$ cat src/rtl/bram_bist_ctrl.sv
// BIST sequencer for a simple-dual-port block RAM: writes an address-derived
// pattern, reads it back one word per cycle and reports mismatch statistics.
module bram_bist_ctrl #(
   parameter int ADDR_W = 15,
   parameter int DATA_W = 1,
   parameter int DEPTH  = 32768
) (
   input  logic              clk,
   input  logic              reset,
   input  logic              start,
   input  logic              check_only,
   input  logic              invert,
   output logic              busy,
   output logic              done,
   output logic              pass,
   output logic [15:0]       err_count,
   output logic [ADDR_W-1:0] first_fail_addr,
   output logic [ADDR_W-1:0] mem_waddr,
   output logic              mem_we,
   output logic [DATA_W-1:0] mem_din,
   output logic [ADDR_W-1:0] mem_raddr,
   input  logic [DATA_W-1:0] mem_dout
);

   typedef enum logic [2:0] {
      S_IDLE,
      S_WRITE,
      S_READ,
      S_DRAIN,
      S_DONE
   } state_t;

   // One extra counter bit so DEPTH == 2**ADDR_W still reaches its last value cleanly
   localparam logic [ADDR_W:0] LAST = (ADDR_W+1)'(DEPTH - 1);

   state_t            state_q, state_d;
   logic [ADDR_W:0]   cnt_q, cnt_d;
   logic              inv_q, inv_d;
   logic [15:0]       err_q, err_d;
   logic [ADDR_W-1:0] ffa_q, ffa_d;
   logic              pass_q, pass_d;
   logic [ADDR_W-1:0] addr_p1_q;
   logic              vld_p1_q;
   logic              mismatch;

   function automatic logic [DATA_W-1:0] pattern(input logic [ADDR_W-1:0] a,
                                                 input logic inv);
      logic [DATA_W-1:0] p;
      for (int i = 0; i < DATA_W; i++) begin
         p[i] = a[i % ADDR_W];
      end
      return p ^ {DATA_W{inv}};
   endfunction

   function automatic logic [15:0] sat_inc(input logic [15:0] v);
      return (v == 16'hFFFF) ? v : v + 16'd1;
   endfunction

   always_ff @(posedge clk or posedge reset) begin
      if (reset) begin
         state_q <= S_IDLE;
         cnt_q   <= '0;
         inv_q   <= 1'b0;
         err_q   <= '0;
         ffa_q   <= '0;
         pass_q  <= 1'b0;
      end else begin
         state_q <= state_d;
         cnt_q   <= cnt_d;
         inv_q   <= inv_d;
         err_q   <= err_d;
         ffa_q   <= ffa_d;
         pass_q  <= pass_d;
      end
   end

   // Stage p1: read address delayed to line up with the memory's registered dout
   always_ff @(posedge clk or posedge reset) begin
      if (reset) begin
         addr_p1_q <= '0;
         vld_p1_q  <= 1'b0;
      end else begin
         addr_p1_q <= cnt_q[ADDR_W-1:0];
         vld_p1_q  <= (state_q == S_READ);
      end
   end

   always_comb begin
      state_d   = state_q;
      cnt_d     = cnt_q;
      inv_d     = inv_q;
      err_d     = err_q;
      ffa_d     = ffa_q;
      pass_d    = pass_q;
      mem_we    = 1'b0;
      mem_waddr = '0;
      mem_din   = '0;
      mem_raddr = '0;

      mismatch = vld_p1_q && (mem_dout != pattern(addr_p1_q, inv_q));
      if (mismatch) begin
         err_d = sat_inc(err_q);
         if (err_q == 16'd0) begin
            ffa_d = addr_p1_q;
         end
      end

      case (state_q)
         S_IDLE, S_DONE: begin
            if (start) begin
               state_d = check_only ? S_READ : S_WRITE;
               cnt_d   = '0;
               inv_d   = invert;
               err_d   = '0;
               ffa_d   = '0;
               pass_d  = 1'b0;
            end
         end
         S_WRITE: begin
            mem_we    = 1'b1;
            mem_waddr = cnt_q[ADDR_W-1:0];
            mem_din   = pattern(cnt_q[ADDR_W-1:0], inv_q);
            if (cnt_q == LAST) begin
               state_d = S_READ;
               cnt_d   = '0;
            end else begin
               cnt_d = cnt_q + 1'b1;
            end
         end
         S_READ: begin
            mem_raddr = cnt_q[ADDR_W-1:0];
            if (cnt_q == LAST) begin
               state_d = S_DRAIN;
               cnt_d   = '0;
            end else begin
               cnt_d = cnt_q + 1'b1;
            end
         end
         S_DRAIN: begin
            state_d = S_DONE;
            pass_d  = (err_d == 16'd0);
         end
         default: state_d = S_IDLE;
      endcase
   end

   assign busy            = (state_q == S_WRITE) || (state_q == S_READ) || (state_q == S_DRAIN);
   assign done            = (state_q == S_DONE);
   assign pass            = pass_q;
   assign err_count       = err_q;
   assign first_fail_addr = ffa_q;

endmodule

$ cat config.mk
export PLATFORM = asap7
export DESIGN_NAME = bram_bist_ctrl
export DESIGN_NICKNAME = d
export VERILOG_FILES = /design/src/rtl/bram_bist_ctrl.sv
export SDC_FILE = /design/constraint.sdc
export NUM_CORES = 1
export LEC_CHECK = 0
export ABC_AREA = 1
export BUFFER_PORTS_ARGS = -buffer_cell BUFx4_ASAP7_75t_R
export CAP_MARGIN = 25
export CORE_MARGIN = 0.5
export CORE_UTILIZATION = 50
export CORNER = TC
export DETAILED_ROUTE_END_ITERATION = 10
export HOLD_SLACK_MARGIN = 8.0
export PLACE_DENSITY = 0.77
export REMOVE_ABC_BUFFERS = 1
export SLEW_MARGIN = 20
export SYNTH_ARGS = -nofsm -noshare
export SYNTH_HDL_FRONTEND = slang
export SYNTH_SLANG_ARGS = --single-unit
$ cat constraint.sdc
# times in ps, capacitances in fF
create_clock -name clk -period 600 [get_ports clk]
set_input_delay 120 -clock clk [delete_from_list [all_inputs] [get_ports clk]]
set_output_delay 120 -clock clk [all_outputs]
set_load 2 [all_outputs]
==> impl_metrics.tcl, run 1 <==
set metrics [dict create \
    outcome "completed" \
    cts_setup_buffers 0 \
    finalPower_uw 482.0 \
    cts_resized 0 \
    layout-drive-gt1-share_pct 29.10 \
    grt_overflow 0 \
    cts.sinks 68 \
    power_density_mw_per_mm2 6874 \
    fin_setup_tns_ps 0 \
    grt_pass1_vias 3760 \
    cts_max_level 3 \
    synth_largest_area_cell "DFFASRHQNx1" \
    dr.pass1.iters 4 \
    pre_cts_ws_ps 174.0 \
    synthCells 423 \
    hold_viol_final 0 \
    clock.fmax_ghz 2.291 \
    cts_buffers 9 \
    cap_violations 0 \
    diodes 0 \
    post-synth-top-count-cell "INVx1" \
    synth_common_cells "72 x INVx1, 68 x DFFASRHQNx1, 59 x NAND2x1" \
    wl_m4_um 96 \
    cts_tree "built" \
    critPathLaunchType "register" \
    synthTopCellsByArea "DFFASRHQNx1 45%, NAND2x1 9.1%, NOR2x1 7.5%" \
    grt_pass1_wl_um 1715 \
    drt_iter0_drc 102 \
    cp_data_arrival_time_ps 316 \
    end_kind "primary output" \
    fin_crit_sh_pct 72.75 \
    place.port_buffers 71 \
    ys_seq_elements 68 \
    grt_max_degree 50 \
    ys_types 27 \
    vias 3905 \
    rows 39 \
    grt_usage_pct 9.858 \
    leakage_uw 0.05611 \
    routedWlPerCell_um 1.591 \
    slowest_delay_ps 83 \
    worst_slack_ps 163.5 \
    syn_to_final_growth_pct 23.18 \
    drc 0 \
    critPathKind "register to primary output" \
    rsz0062_at_grt "false" \
    start_util_pct 51.07 \
    die-area_um2 136.2 \
    m2Wirelength_um 393 \
    root_buffer "BUFx2" \
    clkLatencyLatePin_ps 64 \
    nFillCells 613 \
    synthArstFlopShare_pct 100.0 \
    wirelength_um 1026 \
    worst_pin_slew_ps 217.2 \
    worstPathMaxFanout 17 \
    hold_class "register to register" \
    yosysSeqAreaShare_pct 45.29 \
    cts_hold_buf 0 \
    die_w_um 11.67 \
    dr_wl_m3_um 497 \
    slew_viol_final 0 \
    io-pin-count 72 \
    setup_viol 0 \
    period_needed_ps 436.5 \
    cts_buffer_depth 2 \
    yosysWarningCount 1 \
    hpwl_um 775.8 \
    cp_slowest_cell "DFFASRHQNx1" \
    avgSynthCellArea_um2 0.1346 \
    synth_top_area_share_pct 45.29 \
    synth_flop_cell "DFFASRHQNx1" \
    fin_skew_ps 7.244 \
    core-area_um2 111.5 \
    cp.required_ps 480 \
    fin_nets 568 \
    syn_area_um2 56.92 \
    clk_pin_slew_ps 35 \
    die_h_um 11.67 \
    relSlewSlack_pct 32.13 \
    antenna_left 0 \
    path_cells "INVx1 > AND3x1 > AND2x2 > BUFx4" \
    peakVddDrop_mv 2.398 \
    place_congestion 0.5521 \
    via_per_inst 6.054 \
]
cell families after synthesis:
| logic type | count (synthesis) | share of synthesized area [%] |
|---|---|---|
| AO/OA/AOI/OAI | 63 | 12.40 |
| XOR/XNOR | 5 | 1.434 |
| buffers and inverters | 86 | 7.608 |
| flip-flops | 68 | 45.29 |
| other | 1 | 0.07684 |
| AND/OR/NAND/NOR | 200 | 33.20 |
metrics by stage:
step / hold WS, ps / instances / cell area, µm² / util [%]
floorplan: 53.23 / 476 / 58.67 / -
global placement: 56.62 / 629 / 68.56 / 61.51
detailed placement: 56.84 / 629 / 68.56 / 61.51
CTS: 50.80 / 645 / 70.12 / 62.91
global route: 52.46 / 645 / 70.12 / 62.91
finish: 51.91 / 645 / 70.12 / 62.91
worst max-delay path: cells and delay by family, from the launching register on:
family / cells / cell delay [ps]
buffers and inverters: 2 / 50
DFF: 1 / 83
and+or+nand+nor: 2 / 116
registers in the layout (all words and copies together), names as in the netlist:
signal / cells
vld_p1_q: 1
addr_p1_q: 15
pass: 1
state_q: 3
cnt_q: 16
err_count: 16
first_fail_addr: 15
inv_q: 1
routing by layer:
layer	vias up	part of all wire, %	GRT usage, %
M3	231	48	19.01
M2	2091	38	23.66
M6	0	0	0
M4	56	9.4	2.368
M5	0	3.7	3.669
M1	1527	-	-
M7	-	0	0
power by group:
group | internal, µW | total (µW) | switching (µW) | leakage, µW
Combinational | 103 | 236 | 134 | 0.0442
Sequential | 135 | 159 | 24.4 | 0.0101
Clock | 39.2 | 86.3 | 47.1 | 0.00181
layout by cell type (no fill, tap or decap):
cell type / instances
NAND2x2: 2
OR3x1: 2
OR2x2: 1
OA21x2: 4
INVx2: 1
BUFx4: 71
AND5x1: 2
NOR3x1: 10
OAI21x1: 18
BUFx3: 4
AO21x1: 10
XOR2x2: 4
BUFx2: 11
NOR2x2: 1
OA211x2: 16
AND3x1: 21
NAND2x1: 59
AOI21x1: 14
BUFx10: 2
XOR2x1: 1
BUFx8: 1
DFFASRHQNx1: 68
AND4x1: 6
TIEHIx1: 68
NOR2x1: 49
INVx4: 2
NAND3x2: 1
INVx1: 71
NAND3x1: 2
AND2x2: 44
AOI211x1: 1
area by class of cell:
| class | instances | area [µm²] | share of cell area, % |
|---|---|---|---|
| Clock buffer | 14 | 1.385 | 1.975 |
| Clock inverter | 2 | 0.1750 | 0.2495 |
| Inverter | 72 | 3.164 | 4.512 |
| Multi-Input combinational cell | 268 | 26.77 | 38.18 |
| Sequential cell | 68 | 25.78 | 36.76 |
| Tap cell | 78 | 2.274 | 3.244 |
| Tie cell | 68 | 2.974 | 4.242 |
| Timing Repair Buffer | 75 | 7.596 | 10.83 |
path summary, 6_finish.rpt:
path	start	to	slack [ps]	depth (start not counted)
max in group asynchronous	reset	err_count[11]	371	3
min in group asynchronous	reset	first_fail_addr[9]	111	2
worst max-delay path	state_q[0]	mem_waddr[6]	164	4
worst min-delay path	cnt_q[4]	addr_p1_q[4]	52	1
worst max register to register	inv_q	pass	206	10
worst min register to register	cnt_q[4]	addr_p1_q[4]	52	1
No activity file was read; power rests on OpenSTA's default activity.
==> run 2: changes to the inputs <==
Clock period 600 ps to 420 ps, I/O delays scaled along.
==> impl_metrics.tcl, run 2 (synthesis gave the netlist of run 1 again) <==
set metrics [dict create \
    rsz0062_at_grt "false" \
    critPathKind "register to primary output" \
    cts_max_level 3 \
    final_cell_mix "71 x INVx1, 71 x BUFx4, 68 x DFFASRHQNx1, 68 x TIEHIx1, 59 x NAND2x1" \
    fin_crit_sh_pct 96.35 \
    cp.required_ps 336 \
    place_congestion 0.5424 \
    diodes 0 \
    cts_tree "built" \
    vias 4031 \
    cts.sinks 68 \
    whs_endpoint "inv_q" \
    core-area_um2 111.5 \
    setup_viol 0 \
    clk_pin_slew_ps 32 \
    wirelength_um 1035 \
    die-area_um2 136.2 \
    cts_buffers 9 \
    grt_overflow 0 \
    root_buffer "BUFx2" \
    path_cells "INVx1 > AND3x1 > AND2x2 > BUFx4" \
    grt_pass1_wl_um 1718 \
    m2Wirelength_um 393 \
    peakVddDrop_mv 3.366 \
    via_per_inst 6.230 \
    fin_skew_ps 5.585 \
    hold_class "input port to register" \
    cp_data_arrival_time_ps 321 \
    detailed_place.area_um2 68.88 \
    leakage_uw 0.05645 \
    worstPathMaxFanout 17 \
    relSlewSlack_pct 52.47 \
    end_kind "primary output" \
    whs_ps 43.58 \
    hold_viol_final 0 \
    worstRegToRegCells 12 \
    fin_area_um2 70.25 \
    dr_wl_m3_um 504 \
    syn_to_final_growth_pct 23.41 \
    pre_cts_ws_ps 50.50 \
    worst_pin_slew_ps 152.1 \
    fin_nets 571 \
    slowest_delay_ps 89 \
    clock.fmax_ghz 2.471 \
    grt_usage_pct 9.881 \
    hpwl_um 778 \
    io-pin-count 72 \
    die_h_um 11.67 \
    cap_violations 0 \
    cts_buffer_depth 2 \
    r2r_slack_ps 57 \
    layout-drive-gt1-share_pct 29.53 \
    antenna_left 0 \
    reg2reg_from "err_count[0]" \
    power_density_mw_per_mm2 9717 \
    drc 0 \
    die_w_um 11.67 \
    rows 39 \
    grt_max_degree 37 \
    worst_slack_ps 15.33 \
    r2r-end "pass" \
    cp_slowest_cell "DFFASRHQNx1" \
    grt_pass1_vias 3755 \
    min-delay-start "invert" \
    period_needed_ps 404.7 \
    routedWlPerCell_um 1.600 \
    slew_viol_final 0 \
    nFillCells 641 \
    outcome "completed" \
    drt_iter0_drc 92 \
    place.port_buffers 71 \
    cts_hold_buf 0 \
    whs_path_depth 2 \
    critPathLaunchType "register" \
    wl_m4_um 96 \
    dr.pass1.iters 4 \
    clkLatencyLatePin_ps 64 \
    start_util_pct 51.07 \
]
==> run 2: timing repair <==
action | 4_1_cts | 5_1_grt
endpoints found under the hold margin | 0 | 0
endpoints found under the setup margin | 0 | 11
setup buffers | 0 | 0
gates resized for setup | 0 | 1
==> run 2: area by class of cell <==
class / instances / area, µm² / area share, %
repair buffers: 78 / 7.917 / 11.27
inverters: 72 / 3.164 / 4.504
flip-flops and latches: 68 / 25.78 / 36.70
multi-input cells: 268 / 26.78 / 38.13
well taps: 78 / 2.274 / 3.238
clock inverters: 3 / 0.2479 / 0.3528
tie cells: 68 / 2.974 / 4.234
clock buffers: 12 / 1.108 / 1.577
==> run 2: power breakdown <==
group          switching [µW]  internal [µW]  total [µW]
Combinational             192            151         343
Sequential               34.6            193         227
Clock                    67.6           44.8         112
Total                     294            388         683
==> run 2: routing by layer <==
metal	global-route usage, %	part of all wire (%)	up-vias
M1	-	-	1532
M2	23.42	38	2185
M3	19.10	49	249
M4	2.368	9.3	65
M5	3.913	3.9	0
M6	0	0	0
M7	0	0	-
==> run 2: how the worst max path moves through the flow <==
stage / start / endpoint / cells past startpoint
finish: state_q[1] / mem_raddr[6] / 4
global route: state_q[1] / mem_raddr[6] / 4
CTS: state_q[1] / mem_raddr[6] / 4
detailed placement: mem_dout / pass / 12
global placement: mem_dout / pass / 12
floorplan: state_q[1] / cnt_q[4] / 8
==> run 2: per-stage QoR <==
step,instances,utilization [%],setup TNS (ps),power (µW)
floorplan,476,-,-685.6,475.9
global placement,632,61.80,0,572.7
detailed placement,632,61.80,0,576.0
CTS,647,63.02,0,687.3
global route,647,63.03,0,711.6
finish,647,63.03,0,682.6
==> run 2: critical path: cells and delay by family (launching register included) <==
family                 cells  cell delay, ps
DFF                        1              89
buffers and inverters      2              43
and+or+nand+nor            2             121
